## src/rtl/adc_burst_arbiter_if.sv

```systemverilog
// Bus bundle between the ADC burst arbiter, its channel FIFOs and the sink.
// The master modport is the arbiter side; slave is the FIFO/sink side.
interface adc_burst_arbiter_if #(
  parameter int WIDTH      = 4,
  parameter int DATA_WIDTH = 32
);
  localparam int CW = (WIDTH > 1) ? $clog2(WIDTH) : 1;

  logic [WIDTH-1:0]            fifo_empty_in;
  logic [WIDTH*DATA_WIDTH-1:0] fifo_data_in;
  logic [WIDTH-1:0]            fifo_read;
  logic                        sink_ready;
  logic                        sink_near_full;
  logic                        write_out;
  logic [DATA_WIDTH-1:0]       data_out;
  logic [CW-1:0]               ch_out;
  logic [WIDTH-1:0]            grant;

  modport master (
    input  fifo_empty_in, fifo_data_in, sink_ready, sink_near_full,
    output fifo_read, write_out, data_out, ch_out, grant
  );

  modport slave (
    output fifo_empty_in, fifo_data_in, sink_ready, sink_near_full,
    input  fifo_read, write_out, data_out, ch_out, grant
  );
endinterface

```

## src/rtl/adc_burst_arbiter.sv

```systemverilog
// Round-robin burst arbiter: grants one FWFT channel FIFO at a time and
// streams up to MAX_BURST words from it into a single sink, one cycle after
// each pop. A burst ends on the count limit, an empty FIFO or sink throttle.
module adc_burst_arbiter #(
  parameter int WIDTH      = 4,
  parameter int DATA_WIDTH = 32,
  parameter int MAX_BURST  = 16
) (
  input  logic                bus_clk,
  input  logic                bus_rst,
  adc_burst_arbiter_if.master bus
);
  localparam int               CW       = (WIDTH > 1) ? $clog2(WIDTH) : 1;
  localparam logic [7:0]       MAX_B    = 8'(MAX_BURST);
  localparam logic [CW-1:0]    LAST_RST = CW'(WIDTH - 1);
  localparam logic [WIDTH-1:0] ONE_HOT0 = {{(WIDTH-1){1'b0}}, 1'b1};

  typedef enum logic [0:0] {
    IDLE  = 1'b0,
    BURST = 1'b1
  } state_t;

  state_t                state_r;
  state_t                state_nxt_s;
  logic [CW-1:0]         cur_r;
  logic [CW-1:0]         last_r;
  logic [CW-1:0]         pick_s;
  logic                  found_s;
  logic                  pop_s;
  logic                  exit_s;
  logic [7:0]            bcnt_r;
  logic [WIDTH-1:0]      grant_r;
  logic [WIDTH-1:0]      fifo_read_s;
  logic                  write_r;
  logic [DATA_WIDTH-1:0] data_r;
  logic [CW-1:0]         ch_r;

  // Channel reached `offset` steps after `base`, wrapping at WIDTH.
  function automatic logic [CW-1:0] rr_index(input logic [CW-1:0] base, input int offset);
    return CW'((int'(base) + offset) % WIDTH);
  endfunction

  // Round-robin search: first non-empty channel after the last one served.
  always_comb begin
    found_s = 1'b0;
    pick_s  = '0;
    for (int k = 1; k <= WIDTH; k++) begin
      pick_s  = (!found_s && !bus.fifo_empty_in[rr_index(last_r, k)]) ? rr_index(last_r, k) : pick_s;
      found_s = found_s | !bus.fifo_empty_in[rr_index(last_r, k)];
    end
  end

  // Pop strobe and burst termination for the granted channel.
  always_comb begin
    pop_s       = (state_r == BURST) && !bus.fifo_empty_in[cur_r] && bus.sink_ready && (bcnt_r < MAX_B);
    exit_s      = (pop_s && ((bcnt_r + 8'd1) == MAX_B)) || bus.fifo_empty_in[cur_r] || bus.sink_near_full;
    fifo_read_s = pop_s ? (ONE_HOT0 << cur_r) : '0;
  end

  // Next-state decode: start a burst when a channel is ready and the sink is not throttling.
  always_comb begin
    state_nxt_s = state_r;
    case (state_r)
      IDLE: begin
        if (found_s && !bus.sink_near_full) begin
          state_nxt_s = BURST;
        end else begin
          state_nxt_s = IDLE;
        end
      end
      BURST: begin
        if (exit_s) begin
          state_nxt_s = IDLE;
        end else begin
          state_nxt_s = BURST;
        end
      end
      default: state_nxt_s = IDLE;
    endcase
  end

  // State register.
  always_ff @(posedge bus_clk or posedge bus_rst) begin
    if (bus_rst) begin
      state_r <= IDLE;
    end else begin
      state_r <= state_nxt_s;
    end
  end

  // Grant, burst counter and round-robin pointer.
  always_ff @(posedge bus_clk or posedge bus_rst) begin
    if (bus_rst) begin
      cur_r   <= '0;
      last_r  <= LAST_RST;
      bcnt_r  <= 8'd0;
      grant_r <= '0;
    end else if (state_r == IDLE) begin
      if (state_nxt_s == BURST) begin
        cur_r   <= pick_s;
        grant_r <= ONE_HOT0 << pick_s;
        bcnt_r  <= 8'd0;
      end else begin
        grant_r <= '0;
      end
    end else begin
      if (pop_s) begin
        bcnt_r <= bcnt_r + 8'd1;
      end
      if (exit_s) begin
        last_r  <= cur_r;
        grant_r <= '0;
      end
    end
  end

  // Registered sink outputs: a popped word appears on the next edge; otherwise data/channel hold.
  always_ff @(posedge bus_clk or posedge bus_rst) begin
    if (bus_rst) begin
      write_r <= 1'b0;
      data_r  <= '0;
      ch_r    <= '0;
    end else begin
      write_r <= pop_s;
      if (pop_s) begin
        data_r <= bus.fifo_data_in[DATA_WIDTH*cur_r +: DATA_WIDTH];
        ch_r   <= cur_r;
      end
    end
  end

  assign bus.fifo_read = fifo_read_s;
  assign bus.write_out = write_r;
  assign bus.data_out  = data_r;
  assign bus.ch_out    = ch_r;
  assign bus.grant     = grant_r;
endmodule

```

## src/flat_wrapper.sv

```systemverilog
// flat-port wrapper written by rule: the top's interface ports become plain ports
module adc_burst_arbiter_flat 
#(
  parameter int WIDTH      = 4,
  parameter int DATA_WIDTH = 32,
  parameter int MAX_BURST  = 16
)
  (bus_clk, bus_rst, bus_fifo_empty_in, bus_fifo_data_in, bus_sink_ready, bus_sink_near_full, bus_fifo_read, bus_write_out, bus_data_out, bus_ch_out, bus_grant);
  adc_burst_arbiter_if #(.WIDTH(WIDTH), .DATA_WIDTH(DATA_WIDTH)) bus_i ();
  input  logic bus_clk;
  input  logic bus_rst;
  input wire logic [$bits(bus_i.fifo_empty_in)-1:0] bus_fifo_empty_in;
  input wire logic [$bits(bus_i.fifo_data_in)-1:0] bus_fifo_data_in;
  input wire logic [$bits(bus_i.sink_ready)-1:0] bus_sink_ready;
  input wire logic [$bits(bus_i.sink_near_full)-1:0] bus_sink_near_full;
  output wire logic [$bits(bus_i.fifo_read)-1:0] bus_fifo_read;
  output wire logic [$bits(bus_i.write_out)-1:0] bus_write_out;
  output wire logic [$bits(bus_i.data_out)-1:0] bus_data_out;
  output wire logic [$bits(bus_i.ch_out)-1:0] bus_ch_out;
  output wire logic [$bits(bus_i.grant)-1:0] bus_grant;
  assign bus_i.fifo_empty_in = bus_fifo_empty_in;
  assign bus_i.fifo_data_in = bus_fifo_data_in;
  assign bus_i.sink_ready = bus_sink_ready;
  assign bus_i.sink_near_full = bus_sink_near_full;
  assign bus_fifo_read = bus_i.fifo_read;
  assign bus_write_out = bus_i.write_out;
  assign bus_data_out = bus_i.data_out;
  assign bus_ch_out = bus_i.ch_out;
  assign bus_grant = bus_i.grant;
  adc_burst_arbiter #(.WIDTH(WIDTH), .DATA_WIDTH(DATA_WIDTH), .MAX_BURST(MAX_BURST)) u_core (.bus_clk(bus_clk), .bus_rst(bus_rst), .bus(bus_i));
endmodule
```

## config.mk

```make
export PLATFORM = ihp-sg13g2
export DESIGN_NAME = adc_burst_arbiter_flat
export DESIGN_NICKNAME = d
export VERILOG_FILES = /design/src/rtl/adc_burst_arbiter_if.sv /design/src/rtl/adc_burst_arbiter.sv /design/src/flat_wrapper.sv
export SDC_FILE = /design/constraint.sdc
export NUM_CORES = 1
export LEC_CHECK = 0
export BUFFER_PORTS_ARGS = -buffer_cell sg13g2_buf_2
export CAP_MARGIN = 0
export CORE_ASPECT_RATIO = 0.5
export CORE_MARGIN = 24
export CORE_UTILIZATION = 50
export DETAILED_ROUTE_END_ITERATION = 16
export PLACE_DENSITY = 0.87
export SKIP_LAST_GASP = 1
export SYNTH_ARGS = -nofsm -noshare
export SYNTH_HDL_FRONTEND = slang
export SYNTH_SLANG_ARGS = --single-unit
```

## constraint.sdc

```tcl
create_clock -name bus_clk -period 3 [get_ports bus_clk]
set_input_delay 0.6 -clock bus_clk [delete_from_list [all_inputs] [get_ports bus_clk]]
set_output_delay 0.6 -clock bus_clk [all_outputs]
set_load 0.02 [all_outputs]
```

**After elaboration in Yosys (flattened, before gate mapping)**

Index checks and enable logic that the tools add are counted.
Widths: inputs -> output; s select.

- Bits of input ports: 136
- Output and inout bits: 43
- Register bits after elaboration: 52
- Word-level logic and storage cells: 75

- Magnitude comparators: 6
- Shift operators: 3
- Bitwise operators: 4
- Add/subtract/negate cells: 5
- Reductions and logical operators: 22
- Muxes and demuxes: 24
- Equal/unequal tests: 3

Operator list:

| kind | count |
|---|---|
| $shiftx 128x8->32 | 1 |
| $mux 8 | 3 |
| $mux 4 | 4 |
| $lt 2x3->1 const B | 5 |
| $bmux 1 s2 | 5 |
| $add 8x1->8 const B | 1 |
| $eq 8x5->1 const B | 1 |
| $logic_and 1x1->1 | 8 |
| $logic_not 1->1 | 8 |
| $lt 8x5->1 const B | 1 |
| $mux 2 | 4 |
| $shl 1x2->4 const A | 2 |
| $mux 1 | 7 |
| $reduce_and 2->1 | 3 |
| $add 2x1->2 const B | 2 |
| $add 2x2->2 const B | 2 |
| $ne 2x2->1 const B | 2 |
| $or 1x1->1 | 3 |
| $logic_or 1x1->1 | 2 |
| $pmux 1 s2 | 1 |
| $reduce_bool 2->1 | 1 |
| $not 1->1 | 1 |

**Longest topological paths before layout**

Gate-level depths: netlist of run 1.

- Depth after elaboration: 13
- Gate-level depth with buffers: 6

**Worst setup path after synthesis of run 1**

Ideal clock, no wire load.

- Path kind: input to output
- Start point: in bus_fifo_empty_in[3]
- End point: out bus_fifo_read[1]
- Cell stages on the path: 5
- Arrival time: 1636 ps
- Path buffers: 1
- Path slack: 764 ps
- Data required time: 2400 ps
- Cells stage by stage: mux4_1 -> nor4_2 -> buf_8 -> nand2_1 -> nor2_1

- Cells in the longest elaborated chain, start to end: 7

Ends and longest elaborated chain:

| element | line | text |
|---|---|---|
| from (decl) | flat_wrapper.sv:12 | `input wire logic [$bits(bus_i.fifo_empty_in)-1:0] bus_fifo_empty_in;` |
| $bmux 1 s2 | adc_burst_arbiter.sv:55 | `pop_s = (state_r == BURST) && !bus.fifo_empty_in[cur_r] && bus.sink_ready && (bcnt_r < MAX_B);` |
| $mux 1 (not written as such) | adc_burst_arbiter.sv:55 |  |
| $logic_not 1->1 | adc_burst_arbiter.sv:55 |  |
| $logic_and 1x1->1 (3 in series) | adc_burst_arbiter.sv:55 |  |
| $mux 4 | adc_burst_arbiter.sv:57 | `fifo_read_s = pop_s ? (ONE_HOT0 << cur_r) : '0;` |
| to (decl) | flat_wrapper.sv:16 | `output wire logic [$bits(bus_i.fifo_read)-1:0] bus_fifo_read;` |

No other way between the ends. The select of a mux whose other input is x is not followed.

**Worst setup path in the final report of run 1**

- Start point: in bus_fifo_empty_in[3]
- End point: reg u_core.data_r[21] (netlist: u_core.bus.data_out[21])

- Cells in the longest elaborated chain, start to end: 6

Ends and longest elaborated chain:

| element | line | text |
|---|---|---|
| $bmux 1 s2 | adc_burst_arbiter.sv:55 |  |
| $mux 1 (not written as such) | adc_burst_arbiter.sv:55 |  |
| $logic_not 1->1 | adc_burst_arbiter.sv:55 |  |
| $logic_and 1x1->1 (3 in series) | adc_burst_arbiter.sv:55 |  |
| to (signal assigned) | adc_burst_arbiter.sv:126 | `data_r <= bus.fifo_data_in[DATA_WIDTH*cur_r +: DATA_WIDTH];` |
| to (decl) | adc_burst_arbiter.sv:35 | `logic [DATA_WIDTH-1:0] data_r;` |

No other way between the ends. The select of a mux whose other input is x is not followed.
A chain may end at the register's enable or synchronous reset.

==> run metrics, run 1 <==
worst-path cell chain buf_2 > mux4_1 > nor4_2 > buf_1 > buf_1 > buf_1 > buf_1 > mux2_1; clock root buffer buf_8; Slew Limit Fails 0; crit path time final 2.205 ns; fin nets between 500 and 600; top post-synthesis cells by area dfrbpq_1, mux4_1, mux2_1, buf_8, o21ai_1; Util after Layout 0.7215; pre-CTS setup slack just over 0.6 ns; FP Rows 18; Tot Pwr between 3 and 4 mW; Clock power frac 0.124; total die area around 0.023 mm2; Setup crit start bus_fifo_empty_in[3]; final setup TNS 0 ns; Main synth FF type dfrbpq_1; Via-to-Cell Ratio a little over 6; Cells after Synth 204; starting density of the core 0.5337; Psw around 830 uW; CTS tree built; share of cells above drive strength 1 0.4619; total number of vias 2512; worst setup margin 0.7949 ns; max cap viols 0; syn nets between 300 and 400; Initial DRC Count roughly 170; RSZ-0062 raised after global routing no; R2R cell count 7; count leader, synth dfrbpq_1; share of power burned in registers 0.459; number of post-CTS setup repair buffers 0; post-DR wirelength/cell 37.04 um; Crit Path Category input port to flip-flop; Worst EP arrival 2.26 ns; Setup Skew about 0.0030 ns; synth warn 1; TritonCTS buffer count 9; max-fanout violation count 0; post-CTS sizing 0; first-pass GRT wire length 21140 um; status finished clean; hold path cells 1; Cell Area, Synth 0.005264 mm2; register area share after synthesis 0.4840; Worst-Margin Slew around 0.44 ns; HP Start u_core.bcnt_r[5]; VDD IR max about 0.0035 V; post-route ant nets 0; DRC viols 0; die height between 100 and 150 um; GRT Residual Overflow 0; reg2reg end u_core.bus.data_out[21]; most used cell, CP buf_1; H-tree levels 3; overall routing resource usage 0.08335; number of global-route vias before repair about 2700; crit path capture u_core.bus.data_out[21]; DRT Wirelength ~15000 um; core area 0.009863 mm2; worst skew pair latency about 0.17 ns; syn avg cell area ~26 um2; boundary pin count 179; reg-to-reg startpoint u_core.cur_r[0]; WP data required 3.05 ns; fin crit share 0.7350; crit start category input port; area share of the largest cell type after synthesis 0.4840; static leakage approximately 230 nW; Pint ~2.3 mW; Reg clk slew, reported paths around 0.030 ns; Clock Path Buffers 2; # Taps 0; Critical Path Slowest Stage Cell buf_1; Sinks on Clock Net 52; sw frac 0.2663; Fin. Hold Viols 0; Port Buffers around 180; Ant. Diodes 0; Pwr Density 439.5 mW/mm2; Yosys cell types 24; Worst R2R Setup Slack 1.06 ns; top post-synthesis cells by count dfrbpq_1, mux2_1, mux4_1; #FFs+latches synth 52; largest net degree at the start of global routing 9; Min Hold Slack about 0.28 ns; Initial DRT Pass Iterations 4; Max Fclk about 450 MHz; Worst path max stage delay ~0.26 ns; Comb power frac 0.417; area grow syn2layout 35.19%; Slew HR 0.8248; GPL Wtd Cong ~0.57; area leader, netlist dfrbpq_1; initial antenna violation count 0; worst-path fanout max 8; die width 193.1 um; CP endpoint kind flip-flop; final setup violation count 0; Hold Buf Count CTS 0; Tightest Hold Check Type flip-flop to flip-flop; Final HPWL DP around 13000 um
[sequential cells by signal, summed over array words and instances, names as in the netlist]
register	cells
u_core.state_r	1
u_core.bus.write_out	1
u_core.bus.ch_out	2
u_core.cur_r	2
u_core.bus.data_out	32
u_core.bcnt_r	8
u_core.bus.grant	4
u_core.last_r	2
[cell families (layout without fill, tap and decap cells)]
family / Yosys count / in the layout / synth area share
muxes: 69 / 69 / 0.3630
DFF: 52 / 52 / 0.4840
and+or+nand+nor: 49 / 49 / 0.08514
buffers and inverters: 20 / 223 / 0.04102
AOI/OAI and AO/OA: 14 / 14 / 0.02689
[cell usage in the layout (no fill, tap or decap)]
master,netlist,routed
nor3_1,3,3
nand3b_1,1,1
inv_1,7,11
nand3_1,5,5
buf_8,5,9
nor2_1,9,9
mux2_1,36,36
buf_1,7,25
a21o_1,1,1
nor2b_1,4,4
a21oi_1,2,2
nor4_2,1,1
dfrbpq_1,52,52
and4_1,2,2
or2_1,2,2
and2_1,3,3
a221oi_1,2,2
nand4_1,2,2
nand2_1,8,8
mux4_1,33,33
o21ai_1,9,9
nor4_1,2,2
nand2b_1,7,7
buf_2,1,178
[cell type report]
class / instances / area (um2)
fillers: 435 / 2747
clock buffers: 9 / 212.3
inverters: 7 / 38.10
repair buffers: 203 / 1796
flip-flops and latches: 52 / 2547
clock inverters: 4 / 21.77
multi-input cells: 132 / 2500
[stage by stage]
stage / instances / area, um2
2_1_floorplan: 204 / 5264
3_3_place_gp: 394 / 6882
3_5_place_dp: 394 / 6882
4_1_cts: 407 / 7116
5_1_grt: 407 / 7116
6_report: 407 / 7116
[how the worst min path moves through the flow]
stage | to | slack, ns
CTS | u_core.bcnt_r[5] | 0.28
finish | u_core.bcnt_r[5] | 0.28
floorplan | u_core.bcnt_r[6] | 0.25
detailed placement | u_core.bcnt_r[5] | 0.27
global placement | u_core.bcnt_r[7] | 0.26
global route | u_core.bcnt_r[7] | 0.29
[per-layer routing]
metal	GRT usage	vias up	wire length [um]	share of wire
Metal5	0	-	0	0
Metal4	0.002553	0	419	0.028
Metal3	0.09748	81	4839	0.32
Metal2	0.2535	1166	9818	0.65
Metal1	-	1265	-	-
[power by group through the flow]
stage               Sequential [mW]  Combinational, mW  Clock, mW
CTS                            1.44               1.31      0.395
global route                   1.46               1.39      0.421
detailed placement             1.45               1.31          0
floorplan                      1.55              0.817          0
finish                         1.44               1.30      0.387
global placement               1.44               1.27          0
[critical path, delay by kind of cell]
| family | cells | cell delay [ns] |
|---|---|---|
| buffers and inverters | 5 | 0.98 |
| AND/OR/NAND/NOR | 1 | 0.22 |
| multiplexers | 2 | 0.45 |
(Power assumes the default switching activity.)
==> run 2: changes to the inputs <==
--- a/config.mk
+++ b/config.mk
@@ -9,9 +9,9 @@
 export CAP_MARGIN = 0
 export CORE_ASPECT_RATIO = 0.5
 export CORE_MARGIN = 24
-export CORE_UTILIZATION = 50
+export CORE_UTILIZATION = 47
 export DETAILED_ROUTE_END_ITERATION = 16
-export PLACE_DENSITY = 0.87
+export PLACE_DENSITY = 0.83
 export SKIP_LAST_GASP = 1
 export SYNTH_ARGS = -nofsm -noshare
 export SYNTH_HDL_FRONTEND = slang
==> constraint.sdc (replaced) <==
create_clock -name bus_clk -period 2.1 [get_ports bus_clk]
set_input_delay 0.42 -clock bus_clk [delete_from_list [all_inputs] [get_ports bus_clk]]
set_output_delay 0.42 -clock bus_clk [all_outputs]
set_load 0.02 [all_outputs]
==> run metrics, run 2 (same netlist as run 1, synthesis figures left out) <==
Reg area between 0.002 and 0.003 mm2; status finished clean; Reg clk slew, reported paths around 0.030 ns; CP endpoint kind output port; area grow syn2layout 35.26%; boundary pin count ~180; reg2reg end u_core.bus.data_out[13]; die height about 120 um; Worst path max stage delay between 0.2 and 0.25 ns; GRT Residual Overflow 0; H-tree levels 3; hold path cells 1; number of global-route vias before repair 2530; family with the most delay on the worst path simple AND/OR/NAND/NOR gates; Multi-input gate area between 0.002 and 0.003 mm2; # Taps 0; worst-path fanout max 6; DRT Wirelength ~15000 um; crit path time final 1.775 ns; Max Fclk approximately 560 MHz; Hold Buf Count CTS 0; commonest non-fill, non-tap cell in the layout buf_2; number of post-CTS setup repair buffers 0; Hold EP u_core.bcnt_r[7]; Tightest Hold Check Type flip-flop to flip-flop; clock root buffer buf_8; post-route ant nets 0; starting density of the core 0.4909; HP Start u_core.bcnt_r[7]; Final HPWL DP roughly 13000 um; Slew HR 0.8090; Critical Path Slowest Stage Cell mux4_1; final setup TNS 0 ns; FP Rows 19; worst-path cell chain buf_2 > mux4_1 > nor4_2 > nand2_1 > nor2_1 > buf_2; fin nets between 500 and 600; Fin. Hold Viols 0; most frequent cells in the layout buf_2, dfrbpq_1, mux2_1; Fill cells a little over 500; Port Buffers roughly 180; Initial DRC Count roughly 120; Setup Skew 0.007543 ns; Worst EP arrival around 1.4 ns; TritonCTS buffer count 9; most used cell, CP buf_2; WP data required approximately 1.7 ns; die width slightly below 200 um; total die area ~0.024 mm2; GPL Wtd Cong just under 0.5; share of cells above drive strength 1 0.4668; crit start category input port; Clock Path Buffers 2; Sinks on Clock Net 52; max-fanout violation count 0; Pwr Density 628.0 mW/mm2; R2R cell count 6; reg-to-reg startpoint u_core.cur_r[0]; final setup violation count 0; overall routing resource usage 0.07892; first-pass GRT wire length 20980 um; max cap viols 0; fin crit share 0.8454; Worst R2R Setup Slack about 0.43 ns; core area between 0.01 and 0.015 mm2; DRC viols 0; RSZ-0062 raised after global routing no; Worst Path Buf+Inv 2; post-DR wirelength/cell between 30 and 40 um; Slew Limit Fails 0; Largest register FFs 32; post-CTS sizing 0; CTS tree built; worst skew pair latency roughly 0.18 ns; static leakage 277.0 nW; initial antenna violation count 0; Tot Pwr ~4.5 mW; VDD IR max about 0.0068 V; total number of vias ~2500; Worst-Margin Slew ~0.48 ns; Initial DRT Pass Iterations 4; Crit Path Category input port to output port; Via-to-Cell Ratio 6.071; Ant. Diodes 0; largest net degree at the start of global routing 9
-- run 2: cell types whose count changed in the layout (fill, tap and decap cells not counted) --
cell / delta
buf_2: +2
buf_1: -2
-- run 2: layout make-up --
type / count / share of cell area
Sequential cell: 52 / 0.3578
Clock inverter: 4 / 0.003058
Inverter: 7 / 0.005352
Clock buffer: 9 / 0.02982
Multi-Input combinational cell: 132 / 0.3512
Timing Repair Buffer: 203 / 0.2528
-- run 2: how the worst max path moves through the flow --
| stage | start | endpoint | slack [ns] | cells after the start |
|---|---|---|---|---|
| global route | bus_fifo_empty_in[3] | bus_fifo_read[3] | 0.23 | 6 |
| CTS | bus_fifo_empty_in[3] | bus_fifo_read[3] | 0.33 | 6 |
| detailed placement | bus_fifo_empty_in[3] | u_core.bus.data_out[13] | 0.22 | 7 |
| floorplan | bus_fifo_empty_in[3] | bus_fifo_read[1] | 0.22 | 5 |
| finish | bus_fifo_empty_in[3] | bus_fifo_read[3] | 0.32 | 6 |
| global placement | bus_fifo_empty_in[3] | u_core.bus.data_out[12] | 0.29 | 7 |
-- run 2: routing by layer --
metal / vias to the layer above / routed length [um] / GRT usage
Metal1: 1267 / - / -
Metal2: 1143 / 10500 / 0.2592
Metal3: 61 / 3767 / 0.07567
Metal4: 0 / 346 / 0.002163
Metal5: - / 0 / 0
-- run 2: metrics by stage --
step	area (um2)	cells	worst slack, ns	utilization	hold WS, ns
after global routing	7120	407	0.2330	0.6641	0.2920
after floorplan	5264	204	0.2242	-	0.2545
after global placement	6886	394	0.2860	0.6422	0.2639
final	7120	407	0.3246	0.6641	0.2789
after detailed placement	6886	394	0.2158	0.6422	0.2714
after CTS	7120	407	0.3278	0.6641	0.2813
-- run 2: report_power, final --
| group | internal [mW] | switching [mW] | total, mW |
|---|---|---|---|
| logic | 1.07 | 0.796 | 1.86 |
| clock network | 0.321 | 0.236 | 0.557 |
| registers | 1.89 | 0.162 | 2.05 |
